## src/rtl/ntt_pkg.sv

```systemverilog
// Shared constants for the PE3 NTT datapath: transform geometry, write-back latency
// and the stage-sequencer state encoding.
package ntt_pkg;

  localparam int N      = 512;
  localparam int LOGN   = 9;
  localparam int ADDR_W = 9;
  localparam int RD_LAT = 1;
  localparam int PE_LAT = 6;
  localparam int WB_LAT = RD_LAT + PE_LAT;

  localparam logic [1:0] IDLE  = 2'd0;
  localparam logic [1:0] ISSUE = 2'd1;
  localparam logic [1:0] DRAIN = 2'd2;
  localparam logic [1:0] DONE  = 2'd3;

endpackage

```

## src/rtl/pe3_stage_ctrl_if.sv

```systemverilog
// Scheduler-facing control and memory-facing address bus of the PE3 stage sequencer.
// The master side is the NTT scheduler / memory; the slave side is pe3_stage_ctrl.
interface pe3_stage_ctrl_if #(
  parameter int ADDR_W = ntt_pkg::ADDR_W
) ();

  logic              start;
  logic [3:0]        stage;
  logic              sel_ntt_in;
  logic              busy;
  logic              done;
  logic              err;
  logic              rd_en;
  logic [ADDR_W-1:0] rd_addr_u;
  logic [ADDR_W-1:0] rd_addr_v;
  logic              wr_en;
  logic [ADDR_W-1:0] wr_addr_u;
  logic [ADDR_W-1:0] wr_addr_v;
  logic              sel_ntt;

  modport master (
    output start, stage, sel_ntt_in,
    input  busy, done, err, rd_en, rd_addr_u, rd_addr_v,
    input  wr_en, wr_addr_u, wr_addr_v, sel_ntt
  );

  modport slave (
    input  start, stage, sel_ntt_in,
    output busy, done, err, rd_en, rd_addr_u, rd_addr_v,
    output wr_en, wr_addr_u, wr_addr_v, sel_ntt
  );

endinterface

```

## src/rtl/addr_delay_line.sv

```systemverilog
// Fixed-depth, no-stall shift register carrying {valid, addr_u, addr_v} from the
// read issue point to the write-back point; reset clears only the valid bits.
module addr_delay_line #(
  parameter int DEPTH  = ntt_pkg::WB_LAT,
  parameter int ADDR_W = ntt_pkg::ADDR_W
) (
  input  logic              clk,
  input  logic              rst,
  input  logic              in_valid,
  input  logic [ADDR_W-1:0] in_addr_u,
  input  logic [ADDR_W-1:0] in_addr_v,
  output logic [DEPTH-1:0]  valid_vec,
  output logic              out_valid,
  output logic [ADDR_W-1:0] out_addr_u,
  output logic [ADDR_W-1:0] out_addr_v
);

  logic [DEPTH-1:0]    valid_q;
  logic [ADDR_W-1:0]   u_q [DEPTH];
  logic [ADDR_W-1:0]   v_q [DEPTH];

  // NOTE: sequential state uses non-blocking assignments so every stage samples
  // its predecessor's pre-edge value and the shift is order independent.
  always_ff @(posedge clk) begin
    if (!rst) begin
      valid_q <= '0;
    end else begin
      valid_q[0] <= in_valid;
      for (int i = 1; i < DEPTH; i++) valid_q[i] <= valid_q[i-1];
    end
  end

  // NOTE: the address payload is deliberately not reset; it is only meaningful
  // when its valid bit is set, and leaving it unreset keeps it a plain register array.
  always_ff @(posedge clk) begin
    u_q[0] <= in_addr_u;
    v_q[0] <= in_addr_v;
    for (int i = 1; i < DEPTH; i++) begin
      u_q[i] <= u_q[i-1];
      v_q[i] <= v_q[i-1];
    end
  end

  assign valid_vec  = valid_q;
  assign out_valid  = valid_q[DEPTH-1];
  assign out_addr_u = u_q[DEPTH-1];
  assign out_addr_v = v_q[DEPTH-1];

endmodule

```

## src/rtl/pe3_stage_ctrl.sv

```systemverilog
// Sequencer for one radix-2 NTT layer on PE3: walks the N/2 butterfly pairs of a
// stage, issues paired reads, and replays the addresses as write-backs after LAT cycles.
module pe3_stage_ctrl #(
  parameter int N      = ntt_pkg::N,
  parameter int LOGN   = ntt_pkg::LOGN,
  parameter int ADDR_W = ntt_pkg::ADDR_W,
  parameter int RD_LAT = ntt_pkg::RD_LAT,
  parameter int PE_LAT = ntt_pkg::PE_LAT
) (
  input  logic               clk,
  input  logic               rst,
  pe3_stage_ctrl_if.slave    bus
);

  import ntt_pkg::IDLE;
  import ntt_pkg::ISSUE;
  import ntt_pkg::DRAIN;
  import ntt_pkg::DONE;

  localparam int                KW        = LOGN - 1;
  localparam int                DEPTH     = RD_LAT + PE_LAT;
  localparam logic [KW-1:0]     K_LAST    = KW'(N / 2 - 1);
  localparam logic [3:0]        STAGE_LIM = 4'(LOGN);
  localparam logic [DEPTH-1:0]  TAIL_MASK = DEPTH'(1) << (DEPTH - 1);
  localparam logic [ADDR_W-1:0] ONE       = ADDR_W'(1);

  logic [1:0]        state;
  logic [KW-1:0]     k;
  logic [3:0]        stage_q;
  logic              sel_q;
  logic              err_q;

  logic [ADDR_W-1:0] kx;
  logic [ADDR_W-1:0] span;
  logic [ADDR_W-1:0] addr_u;
  logic [ADDR_W-1:0] addr_v;

  logic [DEPTH-1:0]  dl_valid;
  logic              wb_valid;
  logic [ADDR_W-1:0] wb_u;
  logic [ADDR_W-1:0] wb_v;

  logic              issuing;
  logic              drain_clear;

  assign issuing = (state == ISSUE);

  // Leaving DRAIN when only the tail entry is still valid lets that last write
  // retire in the same cycle the FSM moves on, so done follows it immediately.
  assign drain_clear = (dl_valid & ~TAIL_MASK) == '0;

  // NOTE: every signal of this block is assigned on every pass, so it stays
  // purely combinational and no latch is inferred.
  always_comb begin
    kx     = ADDR_W'(k);
    span   = ONE << stage_q;
    addr_u = ((kx >> stage_q) << (stage_q + 4'd1)) | (kx & (span - ONE));
    addr_v = addr_u + span;
  end

  always_ff @(posedge clk) begin
    if (!rst) begin
      state   <= IDLE;
      k       <= '0;
      stage_q <= '0;
      sel_q   <= 1'b0;
      err_q   <= 1'b0;
    end else begin
      err_q <= 1'b0;
      case (state)
        IDLE: begin
          if (bus.start) begin
            if (bus.stage < STAGE_LIM) begin
              state   <= ISSUE;
              stage_q <= bus.stage;
              sel_q   <= bus.sel_ntt_in;
              k       <= '0;
            end else begin
              err_q <= 1'b1;
            end
          end
        end
        ISSUE: begin
          k <= k + 1'b1;
          if (k == K_LAST) state <= DRAIN;
        end
        DRAIN:   if (drain_clear) state <= DONE;
        DONE:    state <= IDLE;
        default: state <= IDLE;
      endcase
    end
  end

  addr_delay_line #(
    .DEPTH  (DEPTH),
    .ADDR_W (ADDR_W)
  ) u_delay (
    .clk        (clk),
    .rst        (rst),
    .in_valid   (issuing),
    .in_addr_u  (addr_u),
    .in_addr_v  (addr_v),
    .valid_vec  (dl_valid),
    .out_valid  (wb_valid),
    .out_addr_u (wb_u),
    .out_addr_v (wb_v)
  );

  assign bus.busy      = (state == ISSUE) || (state == DRAIN);
  assign bus.done      = (state == DONE);
  assign bus.err       = err_q;
  assign bus.sel_ntt   = sel_q;

  assign bus.rd_en     = issuing;
  assign bus.rd_addr_u = issuing ? addr_u : '0;
  assign bus.rd_addr_v = issuing ? addr_v : '0;

  // The datapath writes bf_lower (u+w*v) to wr_addr_u and bf_upper (u-w*v) to wr_addr_v.
  assign bus.wr_en     = wb_valid;
  assign bus.wr_addr_u = wb_valid ? wb_u : '0;
  assign bus.wr_addr_v = wb_valid ? wb_v : '0;

endmodule

```

## src/flat_wrapper.sv

```systemverilog
// flat-port wrapper written by rule: the top's interface ports become plain ports
module pe3_stage_ctrl_flat import ntt_pkg::IDLE; import ntt_pkg::ISSUE; import ntt_pkg::DRAIN; import ntt_pkg::DONE;
#(
  parameter int N      = ntt_pkg::N,
  parameter int LOGN   = ntt_pkg::LOGN,
  parameter int ADDR_W = ntt_pkg::ADDR_W,
  parameter int RD_LAT = ntt_pkg::RD_LAT,
  parameter int PE_LAT = ntt_pkg::PE_LAT
)
  (clk, rst, bus_start, bus_stage, bus_sel_ntt_in, bus_busy, bus_done, bus_err, bus_rd_en, bus_rd_addr_u, bus_rd_addr_v, bus_wr_en, bus_wr_addr_u, bus_wr_addr_v, bus_sel_ntt);
  pe3_stage_ctrl_if #(.ADDR_W(ADDR_W)) bus_i ();
  input  logic clk;
  input  logic rst;
  input wire logic [$bits(bus_i.start)-1:0] bus_start;
  input wire logic [$bits(bus_i.stage)-1:0] bus_stage;
  input wire logic [$bits(bus_i.sel_ntt_in)-1:0] bus_sel_ntt_in;
  output wire logic [$bits(bus_i.busy)-1:0] bus_busy;
  output wire logic [$bits(bus_i.done)-1:0] bus_done;
  output wire logic [$bits(bus_i.err)-1:0] bus_err;
  output wire logic [$bits(bus_i.rd_en)-1:0] bus_rd_en;
  output wire logic [$bits(bus_i.rd_addr_u)-1:0] bus_rd_addr_u;
  output wire logic [$bits(bus_i.rd_addr_v)-1:0] bus_rd_addr_v;
  output wire logic [$bits(bus_i.wr_en)-1:0] bus_wr_en;
  output wire logic [$bits(bus_i.wr_addr_u)-1:0] bus_wr_addr_u;
  output wire logic [$bits(bus_i.wr_addr_v)-1:0] bus_wr_addr_v;
  output wire logic [$bits(bus_i.sel_ntt)-1:0] bus_sel_ntt;
  assign bus_i.start = bus_start;
  assign bus_i.stage = bus_stage;
  assign bus_i.sel_ntt_in = bus_sel_ntt_in;
  assign bus_busy = bus_i.busy;
  assign bus_done = bus_i.done;
  assign bus_err = bus_i.err;
  assign bus_rd_en = bus_i.rd_en;
  assign bus_rd_addr_u = bus_i.rd_addr_u;
  assign bus_rd_addr_v = bus_i.rd_addr_v;
  assign bus_wr_en = bus_i.wr_en;
  assign bus_wr_addr_u = bus_i.wr_addr_u;
  assign bus_wr_addr_v = bus_i.wr_addr_v;
  assign bus_sel_ntt = bus_i.sel_ntt;
  pe3_stage_ctrl #(.N(N), .LOGN(LOGN), .ADDR_W(ADDR_W), .RD_LAT(RD_LAT), .PE_LAT(PE_LAT)) u_core (.clk(clk), .rst(rst), .bus(bus_i));
endmodule
```

## config.mk

```make
export PLATFORM = ihp-sg13g2
export DESIGN_NAME = pe3_stage_ctrl_flat
export DESIGN_NICKNAME = d
export VERILOG_FILES = /design/src/rtl/ntt_pkg.sv /design/src/rtl/pe3_stage_ctrl_if.sv /design/src/rtl/addr_delay_line.sv /design/src/rtl/pe3_stage_ctrl.sv /design/src/flat_wrapper.sv
export SDC_FILE = /design/constraint.sdc
export NUM_CORES = 1
export LEC_CHECK = 0
export BUFFER_PORTS_ARGS = -buffer_cell sg13g2_buf_1
export CAP_MARGIN = 20
export CORE_AREA = 24 24 162 165
export CTS_CLUSTER_SIZE = 6
export DETAILED_ROUTE_END_ITERATION = 8
export DIE_AREA = 0 0 186 189
export PLACE_DENSITY = 0.72
export SYNTH_ARGS = -nofsm -noshare
export SYNTH_HDL_FRONTEND = slang
export SYNTH_SLANG_ARGS = --single-unit
```

## constraint.sdc

```tcl
create_clock -name clk -period 1.15 [get_ports clk]
set_input_delay 0.23 -clock clk [delete_from_list [all_inputs] [get_ports clk]]
set_output_delay 0.23 -clock clk [all_outputs]
set_load 0.05 [all_outputs]
```

Yosys cells after proc, flatten, opt, wreduce, memory -nomap -nowiden

Memory sizes are Yosys's and may differ from the RTL's.
Cells that the tools add are included.
W data, S select, Z words.

Mux-type cells: 13
Eq/ne operators: 8
Reduce and logical (&&, ||, !) cells: 8
Order comparisons: 1
Add/sub/neg operators: 4
Bitwise logic cells: 2
Shift operators: 3

Operators with widths:

| kind                  | count |
|---|---|
| $mux W9               | 4 |
| $mux W8               | 2 |
| $pmux W8 S2           | 1 |
| $add A9 B9 Y9         | 1 |
| $and A8 B9 Y9         | 1 |
| $or A9 B9 Y9          | 1 |
| $reduce_and A3 Y1     | 3 |
| $shl A1 B4 Y9 const A | 1 |
| $shl A9 B4 Y9         | 1 |
| $shr A8 B4 Y9         | 1 |
| $sub A9 B1 Y9 const B | 1 |
| $add A8 B1 Y8 const B | 1 |
| $eq A8 B8 Y1 const B  | 1 |
| $mux W2               | 4 |
| $pmux W2 S4           | 1 |
| $logic_not A7 Y1      | 1 |
| $add A4 B1 Y4 const B | 1 |
| $eq A2 B2 Y1 const B  | 2 |
| $lt A4 B4 Y1 const B  | 1 |
| $ne A2 B1 Y1 const B  | 2 |
| $ne A2 B2 Y1 const B  | 2 |
| $reduce_and A4 Y1     | 1 |
| $eq A2 B1 Y1 const B  | 1 |
| $logic_not A2 Y1      | 1 |
| other kinds (3)       | 3 |

Logic and storage cells: 47
Memories kept: 2
Memory bits (writable): 126
Register bits after elaboration: 23

Memories:

| memory             | depth | bits a word | rd ports | clocked after memory_dff | wr ports | RTL line              | text |
|---|---|---|---|---|---|---|---|
| u_core.u_delay.u_q | 7     | 9           | 7        | 0                        | 7        | addr_delay_line.sv:19 | `logic [ADDR_W-1:0] u_q [DEPTH];` |
| u_core.u_delay.v_q | 7     | 9           | 7        | 0                        | 7        | addr_delay_line.sv:20 | `logic [ADDR_W-1:0] v_q [DEPTH];` |

Longest topological paths before layout

Gate-level depths: netlist of run 1.

Depth after elaboration: 6
Gate-level depth with buffers: 7
Gate-level depth less buffers: 5

Modules after synthesis

Synthesis of run 1 repeated with hierarchy kept, for this count alone.

Cells, all modules: 350
Area, all modules: 9,164.4 µm²

By module, submodules not included:

| module          | sequential area each (µm²) | instances | area each (µm²) | cells an instance |
|---|---|---|---|---|
| addr_delay_line | 6,515.5                    | 1         | 6,593.5         | 142 |
| pe3_stage_ctrl  | 783.8                      | 1         | 2,570.9         | 208 |

Worst setup path after synthesis of run 1

Ideal clock, no wire load.

Kind: register to output
Start point: reg u_core.stage_q[0]
End point: out bus_rd_addr_u[7]
Setup slack: -0.257 ns
Data arrival time: 1.177 ns
Cell stages (with the launch flop): 8
Required time: 0.920 ns
Path buffers: 2
Path through: dfrbpq_1 buf_8 buf_2 nand2_1 o21ai_1 a21oi_1 nor2b_1 nor3_1

Longest elaborated chain between the ends: 5
Elaborated cells between the ends (all ways): 8

RTL lines:

| what                     | RTL line              | text |
|---|---|---|
| start: declaration       | pe3_stage_ctrl.sv:29  | `logic [3:0] stage_q;` |
| start signal: assignment | pe3_stage_ctrl.sv:75  | `stage_q <= bus.stage;` |
| $shl A1 B4 Y9            | pe3_stage_ctrl.sv:56  | `span = ONE << stage_q;` |
| $sub A9 B1 Y9            | pe3_stage_ctrl.sv:57  | `addr_u = ((kx >> stage_q) << (stage_q + 4'd1)) \| (kx & (span - ONE));` |
| $and A8 B9 Y9            | pe3_stage_ctrl.sv:57  |  |
| $or A9 B9 Y9 (*)         | pe3_stage_ctrl.sv:57  |  |
| $mux W9 (*)              | pe3_stage_ctrl.sv:115 | `assign bus.rd_addr_u = issuing ? addr_u : '0;` |
| end: declaration         | flat_wrapper.sv:21    | `output wire logic [$bits(bus_i.rd_addr_u)-1:0] bus_rd_addr_u;` |

Every way passes the cells marked *; elsewhere a longest branch is shown, timed or not.

Final worst setup path of run 1

Start point: reg u_core.stage_q[0]
End point: out bus_rd_addr_v[7]

Longest elaborated chain between the ends: 6
Elaborated cells between the ends (all ways): 9

RTL lines:

| what                 | RTL line              | text |
|---|---|---|
| $shl A1 B4 Y9        | pe3_stage_ctrl.sv:56  |  |
| $sub A9 B1 Y9        | pe3_stage_ctrl.sv:57  |  |
| $and A8 B9 Y9        | pe3_stage_ctrl.sv:57  |  |
| $or A9 B9 Y9         | pe3_stage_ctrl.sv:57  |  |
| $add A9 B9 Y9 (*)    | pe3_stage_ctrl.sv:58  | `addr_v = addr_u + span;` |
| via u_core.addr_v[7] | pe3_stage_ctrl.sv:36  | `logic [ADDR_W-1:0] addr_v;` |
| $mux W9 (*)          | pe3_stage_ctrl.sv:116 | `assign bus.rd_addr_v = issuing ? addr_v : '0;` |
| end: declaration     | flat_wrapper.sv:22    | `output wire logic [$bits(bus_i.rd_addr_v)-1:0] bus_rd_addr_v;` |

The timed path passes the listed nets; every way through them passes the cells marked *.

==> results_dict.tcl, run 1 <==
set metrics [dict create \
    drtIter0Drc 170 \
    path_cells "buf_8 > mux2_2 > nand3_1 > buf_1 > nand3_1 > a21o_1 > and2_1 > buf_8" \
    syn_area_mm2 0.00925 \
    tightestPinTransition_ps 275 \
    critPathMaxStageDelay_ps 230 \
    path_buf_inv 3 \
    max_freq_mhz 580 \
    clk_path_buf_depth 3 \
    cp_top_family "buffers and inverters" \
    n_tap_cell 0 \
    cts-buffers-inserted 49 \
    grt_overflow_total 0 \
    via_per_inst 4.76 \
    r2r.worst_path.cells 18 \
    utilization 0.721 \
    clkLatencyLatePin_ps 420 \
    synth_comb_area_leader "simple AND/OR/NAND/NOR gates" \
    syn_area_per_cell_um2 26.4 \
    rr_endpoint "u_core.u_delay.u_q[0][3]$_DFF_P_" \
    drive_above_1_share 0.256 \
    n_antenna_cell 0 \
    dp_hpwl_um 9160 \
    grt_setup_unrepaired "true" \
    fin_nets 718 \
    finalSetupViolations 39 \
    worst-setup-path-type "reg -> out" \
    ys_seq_elements 149 \
    gp_routability_congestion 0.500 \
    worstHoldEndpoint "u_core.state[1]$_SDFFE_PN0P_" \
    worstPathArrival_ps 1490 \
    holdCritPathClass "in -> reg" \
    hold_depth 2 \
    setup_ws_ps -574 \
    die-area_mm2 0.0352 \
    status "complete, but fails checks" \
    ys_types 30 \
    synth_mux_area_frac 0.0261 \
    htree_num_levels 5 \
    drtAntennaViolNets 0 \
    cp.required_ps 920 \
    ioPinCount 50 \
    clock_sinks 149 \
    areaGrowthSynthToFinish_pct 46.1 \
    finalMaxSlewViolations 0 \
    fin_area_mm2 0.0135 \
    ys_seq_area_frac 0.789 \
    fp.dieH_um 189 \
    vias 3421 \
    yosys.area_share.simple 0.113 \
    die_w_um 186 \
    clkTransAtPathRegs_ps 40 \
    cts_tree "built" \
    violations "fanout limit, setup timing" \
    dr.pass1.iters 4 \
    vdd_drop_max_v 0.00746 \
    syn-instance-count 351 \
    worst_setup_path_start_kind "flip-flop" \
    drc 0 \
    drv_cap 0 \
    path_max_fanout 4 \
    synth_xor_area_frac 0.00628 \
    core_mm2 0.0187 \
    crit_slowest_cell "dfrbpq_2" \
    finalHoldViolCount 0 \
    grt_pass1_wl_um 22300 \
    relSlewSlack 0.890 \
    period_minus_slack_ps 1720 \
    power.density_mw_per_mm2 832 \
    antenna_found_initial 0 \
    start_util 0.494 \
    portBuffers 49 \
    fin_skew_ps 9.83 \
    hold-worst-slack_ps 48.0 \
    clk_root_buffer_cell "buf_4" \
    worst_setup_path_end_kind "output pin" \
    leakage_nw 444 \
    placementRows 36 \
    fin_crit_sh 1.50 \
    min_from "rst" \
    grt_pass1_vias 3296 \
    grtUsageTotal 0.0562 \
    drv_fanout 1 \
    wl_per_cell_um 21.0 \
    synth-compound-area-share 0.0361 \
    routed_wl_um 15100 \
    place_area_mm2 0.0113 \
    postCtsHoldBufs 0 \
    grt_max_degree 17 \
    r2r-start "u_core.stage_q[0]$_SDFFE_PN0P_" \
    r2r_slack_ps -560 \
    ys.warnings.count 1 \
]
-- where the power goes --
group | switching (mW) | internal [mW]
Sequential | 0.0389 | 7.31
Combinational | 0.262 | 0.200
Clock | 1.35 | 2.09
Total | 1.66 | 9.60
-- registers in the layout, summed over array words and instances (netlist names) --
signal                    count
u_core.bus.err                1
u_core.bus.sel_ntt            1
u_core.k                      8
u_core.stage_q                4
u_core.state                  2
u_core.u_delay.u_q           63
u_core.u_delay.v_q           63
u_core.u_delay.valid_vec      7
-- layout make-up --
class	instances	area, um^2
fillers	754	5230
clock inverters	11	59.9
multi-input cells	169	1840
inverters	19	122
tie cells	149	1080
flip-flops and latches	149	7320
clock buffers	49	856
repair buffers	173	2240
-- cell usage after synthesis, drive strengths merged --
master / number / share of area
mux2: 11 / 0.022
and4: 2 / 0.0033
xnor2: 4 / 0.0063
nand3b: 3 / 0.0041
tiehi: 1 / 0.00078
nor4: 4 / 0.0047
nand2: 16 / 0.013
a21o: 1 / 0.0014
nand2b: 7 / 0.0069
a21oi: 11 / 0.011
buf: 13 / 0.017
a22oi: 9 / 0.011
inv: 19 / 0.011
nor2: 24 / 0.019
nand3: 8 / 0.0078
and3: 1 / 0.0014
and2: 40 / 0.039
o21ai: 12 / 0.012
or2: 2 / 0.0020
dfrbpq: 149 / 0.79
a221oi: 1 / 0.0016
mux4: 1 / 0.0041
nor2b: 4 / 0.0039
nor3: 8 / 0.0086
-- routing by layer --
metal   vias to the layer above  wire (um)  track usage
Metal5                        -          0            0
Metal4                        0       1590      0.00638
Metal3                      193       5140       0.0717
Metal2                     1373       8350        0.156
Metal1                     1855          -            -
-- kinds of logic (layout without fill, tap and decap cells) --
group,after synthesis,in the layout
compound gates,34,34
xor+xnor,4,4
buf+inv,32,252
flops,149,149
mux,12,12
other cells,1,149
simple gates,119,119
-- worst max path at each step --
| stage | start | to | slack, ps | cells after the start |
|---|---|---|---|---|
| floorplan | u_core.stage_q[0]$_SDFFE_PN0P_ | bus_rd_addr_u[7] | -40 | 7 |
| global placement | u_core.stage_q[0]$_SDFFE_PN0P_ | bus_rd_addr_v[6] | -90 | 7 |
| detailed placement | u_core.stage_q[0]$_SDFFE_PN0P_ | bus_rd_addr_v[6] | -140 | 7 |
| CTS | u_core.stage_q[2]$_SDFFE_PN0P_ | bus_rd_addr_u[7] | -490 | 7 |
| global route | u_core.stage_q[0]$_SDFFE_PN0P_ | bus_rd_addr_v[7] | -690 | 8 |
| finish | u_core.stage_q[0]$_SDFFE_PN0P_ | bus_rd_addr_v[7] | -570 | 8 |
-- stage by stage --
stage	setup slack [ps]	setup TNS [ps]	instances	total power, mW
6_report	-574	-9840	719	11.3
5_1_grt	-686	-13550	719	11.7
4_1_cts	-487	-10010	709	11.3
3_5_place_dp	-141	-1530	597	7.75
3_3_place_gp	-92.5	-747	597	7.74
2_1_floorplan	-44.9	-144	499	7.62
-- cell usage in the layout (no fill, tap or decap), types with 6 or more instances in the layout --
master,count
buf_4,34
dfrbpq_1,139
nor2_2,7
buf_1,93
buf_2,23
nand3_1,8
buf_8,71
nand2_2,6
mux2_1,9
a21oi_2,6
a22oi_1,9
o21ai_1,12
nand2_1,10
dfrbpq_2,10
inv_1,26
nor2_1,17
tiehi,149
and2_1,33
and2_2,7
-- timing repair --
| action | 4_1_cts | 5_1_grt |
|---|---|---|
| endpoints found under the setup margin | 43 | 47 |
| pin swaps | 19 | 28 |
| hold endpoints to repair | 0 | 0 |
| gates resized for setup | 114 | 47 |
| setup buffers | 52 | 32 |
| cloned | 0 | 0 |
Power figures use the tool's default switching activity.
==> run 2, diff against run 1 <==
--- a/config.mk
+++ b/config.mk
@@ -12,6 +12,7 @@
 export DETAILED_ROUTE_END_ITERATION = 8
 export DIE_AREA = 0 0 186 189
 export PLACE_DENSITY = 0.72
+export RECOVER_POWER = 100
 export SYNTH_ARGS = -nofsm -noshare
 export SYNTH_HDL_FRONTEND = slang
 export SYNTH_SLANG_ARGS = --single-unit
==> run 2 against run 1 <==
Net effect:
- the run still ends with fanout limit, setup timing unresolved
- fmax is 0.38% lower
- register-to-register slack barely moved
- worst setup slack worse by 6.6 ps
- critical path type unchanged
==> results_dict.tcl, run 2 (synthesis gave the netlist of run 1 again) <==
set metrics [dict create \
    period_minus_slack_ps 1730 \
    dr.pass1.iters 4 \
    worst-setup-path-type "reg -> out" \
    place_inst 597 \
    clkTransAtPathRegs_ps 40 \
    path_cells "nor2b_2 > nand3b_1 > o21ai_1 > buf_2 > nor2b_1 > nor3_2 > buf_8" \
    vdd_drop_max_v 0.00746 \
    worst_setup_path_end_kind "output pin" \
    tns_ps -10070 \
    wl_per_cell_um 21.0 \
    n_antenna_cell 0 \
    clock_sinks 149 \
    drv_fanout 1 \
    htree_num_levels 5 \
    dp_hpwl_um 9160 \
    finalHoldViolCount 0 \
    fp.dieH_um 189 \
    relSlewSlack 0.890 \
    drv_cap 0 \
    setup_ws_ps -581 \
    drtIter0Drc 172 \
    crit_slowest_cell "dfrbpq_2" \
    die_w_um 186 \
    clk_root_buffer_cell "buf_4" \
    critPathMaxStageDelay_ps 230 \
    top_regs "u_core.u_delay.u_q: 63 flops, u_core.u_delay.v_q: 63 flops, u_core.k: 8 flops" \
    antenna_found_initial 0 \
    fin_skew_ps 9.84 \
    drive_above_1_share 0.252 \
    holdCritPathClass "in -> reg" \
    grt_setup_unrepaired "true" \
    clkLatencyLatePin_ps 420 \
    via_per_inst 4.76 \
    finalSetupViolations 40 \
    finalMaxSlewViolations 0 \
    grt_pass1_vias 3296 \
    tightestPinTransition_ps 275 \
    clk_path_buf_depth 3 \
    wirelength_metal2_um 8490 \
    routed_wl_um 15100 \
    gp_routability_congestion 0.500 \
    cp.required_ps 920 \
    cts_tree "built" \
    grt_pass1_wl_um 22300 \
    worstPathArrival_ps 1500 \
    mostFrequentLayoutCell "tiehi" \
    grt_max_degree 17 \
    max_freq_mhz 578 \
    ioPinCount 50 \
    portBuffers 49 \
    placementRows 36 \
    n_tap_cell 0 \
    worst_setup_path_start_kind "flip-flop" \
    drtAntennaViolNets 0 \
    route.metal4.wl_um 1450 \
    path_max_fanout 7 \
    grtUsageTotal 0.0562 \
    fin_crit_sh 1.50 \
    fin_nets 718 \
    power.density_mw_per_mm2 833 \
    start_util 0.494 \
    fin_cells 719 \
    grt_overflow_total 0 \
    die-area_mm2 0.0352 \
    violations "fanout limit, setup timing" \
    vias 3419 \
    metal3_wirelength_um 5150 \
    layout_common_cells "tiehi (149), dfrbpq_1 (140), buf_1 (94)" \
    postCtsHoldBufs 0 \
    areaGrowthSynthToFinish_pct 45.9 \
    leakage_nw 445 \
    fillers 756 \
    drc 0 \
    cts-buffers-inserted 49 \
    core_mm2 0.0187 \
    status "complete, but fails checks" \
]
[run 2: cell types whose count changed in the layout (fill, tap and decap cells not counted)]
cell,delta
nor2_1,+1
buf_8,-1
nor2_2,-1
dfrbpq_2,-1
dfrbpq_1,+1
buf_1,+1
[run 2: metrics by stage]
step                      hold WS (ps)  instance area (um^2)  utilization  power, mW  setup WS, ps
after floorplan                    184                 10400            -       7.62         -44.9
after global placement             184                 11300        0.605       7.74         -92.5
after detailed placement           184                 11300        0.605       7.75          -141
after CTS                         28.1                 13200        0.707       11.3          -487
after global routing              17.2                 13500        0.720       11.7          -686
final                             47.9                 13500        0.720       11.2          -581
[run 2: area by class of cell]
class	instances	area, um^2	area share
Clock buffer	49	856	0.0634
Clock inverter	11	59.9	0.00444
Inverter	19	122	0.00901
Multi-Input combinational cell	169	1840	0.136
Sequential cell	149	7320	0.542
Tie cell	149	1080	0.0801
Timing Repair Buffer	173	2220	0.165
[run 2: worst max-delay path: cells and delay by family, from the launching register on]
kind / cells / cell delay, ps
buffers and inverters: 2 / 270
and+or+nand+nor: 4 / 440
AOI/OAI and AO/OA: 1 / 130
DFF: 1 / 230
[run 2: repair_timing]
item                                    CTS  global route
gates resized for setup                 114            47
endpoints found under the setup margin   43            47
pin swaps                                19            28
setup buffers                            52            32
[run 2: worst paths after layout]
| path | start | end | slack (ps) | cells after the start |
|---|---|---|---|---|
| max | u_core.k[6]$_SDFFE_PN0P_ | bus_rd_addr_u[7] | -580 | 7 |
| max reg2reg | u_core.stage_q[0]$_SDFFE_PN0P_ | u_core.u_delay.u_q[0][3]$_DFF_P_ | -550 | 18 |
| min | rst | u_core.state[1]$_SDFFE_PN0P_ | 50 | 2 |
| min reg2reg | u_core.u_delay.v_q[3][5]$_DFF_P_ | u_core.u_delay.v_q[4][5]$_DFF_P_ | 180 | 0 |
[run 2: layer usage]
metal,vias up,track usage,share of wire
Metal2,1389,0.156,0.56
Metal1,1853,-,-
Metal4,4,0.00638,0.096
Metal3,173,0.0717,0.34
Metal5,-,0,0.00040
[run 2: power by group]
part	internal [mW]	switching (mW)
Combinational	0.196	0.263
Clock	2.09	1.35
Sequential	7.31	0.0385
Total	9.59	1.66
==> run 3, diff against run 2 <==
==> constraint.sdc (replaced) <==
create_clock -name clk -period 1.8 [get_ports clk]
set_input_delay 0.36 -clock clk [delete_from_list [all_inputs] [get_ports clk]]
set_output_delay 0.36 -clock clk [all_outputs]
set_load 0.05 [all_outputs]
==> run 3 against run 2 <==
Net effect:
- the flow still finishes with violations (fanout limit, setup timing)
- largest cell class unchanged
- highest routed layer unchanged
- first-iteration DRC count is 17% higher
- hold slack improved by 110 ps
- total power down 37%
- critical path type unchanged
==> results_dict.tcl, run 3 (synthesis gave the netlist of run 1 again) <==
set metrics [dict create \
    r2r-start "u_core.k[1]$_SDFFE_PN0P_" \
    cts-buffers-inserted 49 \
    grtUsageTotal 0.0485 \
    fp.dieH_um 189 \
    tns_ps -28.2 \
    routed_wl_um 12600 \
    period_minus_slack_ps 1830 \
    min_from "rst" \
    wl_per_cell_um 20.1 \
    fin_crit_sh 1.02 \
    setup_ws_ps -28.2 \
    combPwrFrac 0.029 \
    drv_fanout 1 \
    via_per_inst 4.78 \
    mostFrequentLayoutCell "tiehi" \
    grt_overflow_total 0 \
    r2r.worst_path.cells 5 \
    drive_above_1_share 0.159 \
    crit_slowest_cell "dfrbpq_2" \
    clkTransAtPathRegs_ps 40 \
    drc 0 \
    portBuffers 49 \
    grt_max_degree 17 \
    clockPowerShare 0.309 \
    top_regs "u_core.u_delay.u_q: 63 flops, u_core.u_delay.v_q: 63 flops, u_core.k: 8 flops" \
    areaGrowthSynthToFinish_pct 29.1 \
    layout_common_cells "tiehi (149), dfrbpq_1 (140), buf_1 (55)" \
    cts_tree "built" \
    fillers 881 \
    n_antenna_cell 0 \
    finalSetupViolations 1 \
    metal3_wirelength_um 4580 \
    crit_top_cell "nor2b_1" \
    wirelength_metal2_um 7200 \
    p_seq_frac 0.662 \
    antenna_found_initial 0 \
    finalMaxSlewViolations 0 \
    max_freq_mhz 547 \
    path_cells "buf_1 > nor2b_1 > nand3b_1 > o21ai_1 > nor2b_1 > nor3_2 > buf_8" \
    drtIter0Drc 202 \
    cp_top_family "simple AND/OR/NAND/NOR gates" \
    holdCritPathClass "in -> reg" \
    die_w_um 186 \
    dp_hpwl_um 8680 \
    start_util 0.494 \
    relSlewSlack 0.833 \
    clock_sinks 149 \
    leakage_nw 499 \
    status "complete, but fails checks" \
    grt_pass1_wl_um 19100 \
    cp.required_ps 1440 \
    tightestPinTransition_ps 418 \
    power.density_mw_per_mm2 594 \
    route.metal4.wl_um 854 \
    grt_pass1_vias 2950 \
    finalHoldViolCount 0 \
    intPower_mw 6.07 \
    fin_area_mm2 0.0119 \
    grt_setup_unrepaired "true" \
    core_mm2 0.0187 \
    vias 3001 \
    gp_routability_congestion 0.484 \
    placementRows 36 \
    place_area_mm2 0.0106 \
    htree_num_levels 5 \
    worstHoldEndpoint "u_core.k[7]$_SDFFE_PN0P_" \
    fin_nets 627 \
    worstPathArrival_ps 1470 \
    crit_path_start "u_core.k[6]$_SDFFE_PN0P_" \
    fin_skew_ps 9.63 \
    dr.pass1.iters 5 \
    worst_setup_path_end_kind "output pin" \
    path_max_fanout 8 \
    worst_setup_path_start_kind "flip-flop" \
    clk_root_buffer_cell "buf_4" \
    worst-setup-path-type "reg -> out" \
    path_buf_inv 2 \
    rr_endpoint "u_core.state[1]$_SDFFE_PN0P_" \
    vdd_drop_max_v 0.00692 \
    drv_cap 0 \
    n_tap_cell 0 \
    clk_path_buf_depth 3 \
    hold_depth 3 \
    critPathMaxStageDelay_ps 230 \
    die-area_mm2 0.0352 \
    r2r_slack_ps 590 \
    clkLatencyLatePin_ps 420 \
    violations "fanout limit, setup timing" \
    netSwitchingPower_mw 1.02 \
    ioPinCount 50 \
    switching_share 0.144 \
    drtAntennaViolNets 0 \
]
run 3: how the worst max path moves through the flow:
stage | endpoint | cells after the start
3_5_place_dp | bus_rd_addr_u[7] | 7
4_1_cts | bus_rd_addr_u[7] | 7
2_1_floorplan | bus_rd_addr_u[7] | 7
6_report | bus_rd_addr_u[7] | 7
3_3_place_gp | bus_rd_addr_u[7] | 7
5_1_grt | bus_rd_addr_u[7] | 7
run 3: worst register-to-register path: cells and delay by family (launching register included):
kind	cells	stage delay, ps
AO/OA/AOI/OAI	1	130
AND/OR/NAND/NOR	4	700
flip-flops	1	280
run 3: cell type report:
cell class | instances | area, um^2 | area share
clock inverters | 11 | 59.9 | 0.00501
flip-flops and latches | 149 | 7320 | 0.613
tie cells | 149 | 1080 | 0.0906
multi-input cells | 169 | 1730 | 0.145
inverters | 19 | 107 | 0.00897
repair buffers | 82 | 793 | 0.0664
clock buffers | 49 | 856 | 0.0717
run 3: power by group through the flow:
stage | registers, mW | clock network (mW) | logic [mW]
after detailed placement | 4.74 | 0 | 0.174
after CTS | 4.69 | 2.25 | 0.184
after global routing | 4.70 | 2.41 | 0.229
after global placement | 4.73 | 0 | 0.170
after floorplan | 4.73 | 0 | 0.136
final | 4.69 | 2.19 | 0.208
run 3: repair_timing:
action,in CTS,in global routing
pin swaps,1,8
cloned,0,0
endpoints found under the setup margin,17,18
setup buffers,3,15
hold buffers,0,0
resized for setup,31,31
run 3: layer usage:
metal / track usage / vias to the layer above / part of all wire
Metal1: - / 1676 / -
Metal2: 0.133 / 1188 / 0.57
Metal3: 0.0657 / 135 / 0.36
Metal4: 0.00200 / 2 / 0.068
Metal5: 0 / - / 0.00095
run 3: through the flow:
stage / hold WS (ps) / setup WS [ps] / power, mW / cells / util
after floorplan: 184 / 263 / 4.87 / 499 / -
after global placement: 184 / 295 / 4.90 / 550 / 0.568
after detailed placement: 184 / 252 / 4.91 / 550 / 0.568
after CTS: 148 / -34.8 / 7.13 / 613 / 0.622
after global routing: 153 / -124 / 7.33 / 628 / 0.637
final: 160 / -28.2 / 7.09 / 628 / 0.637
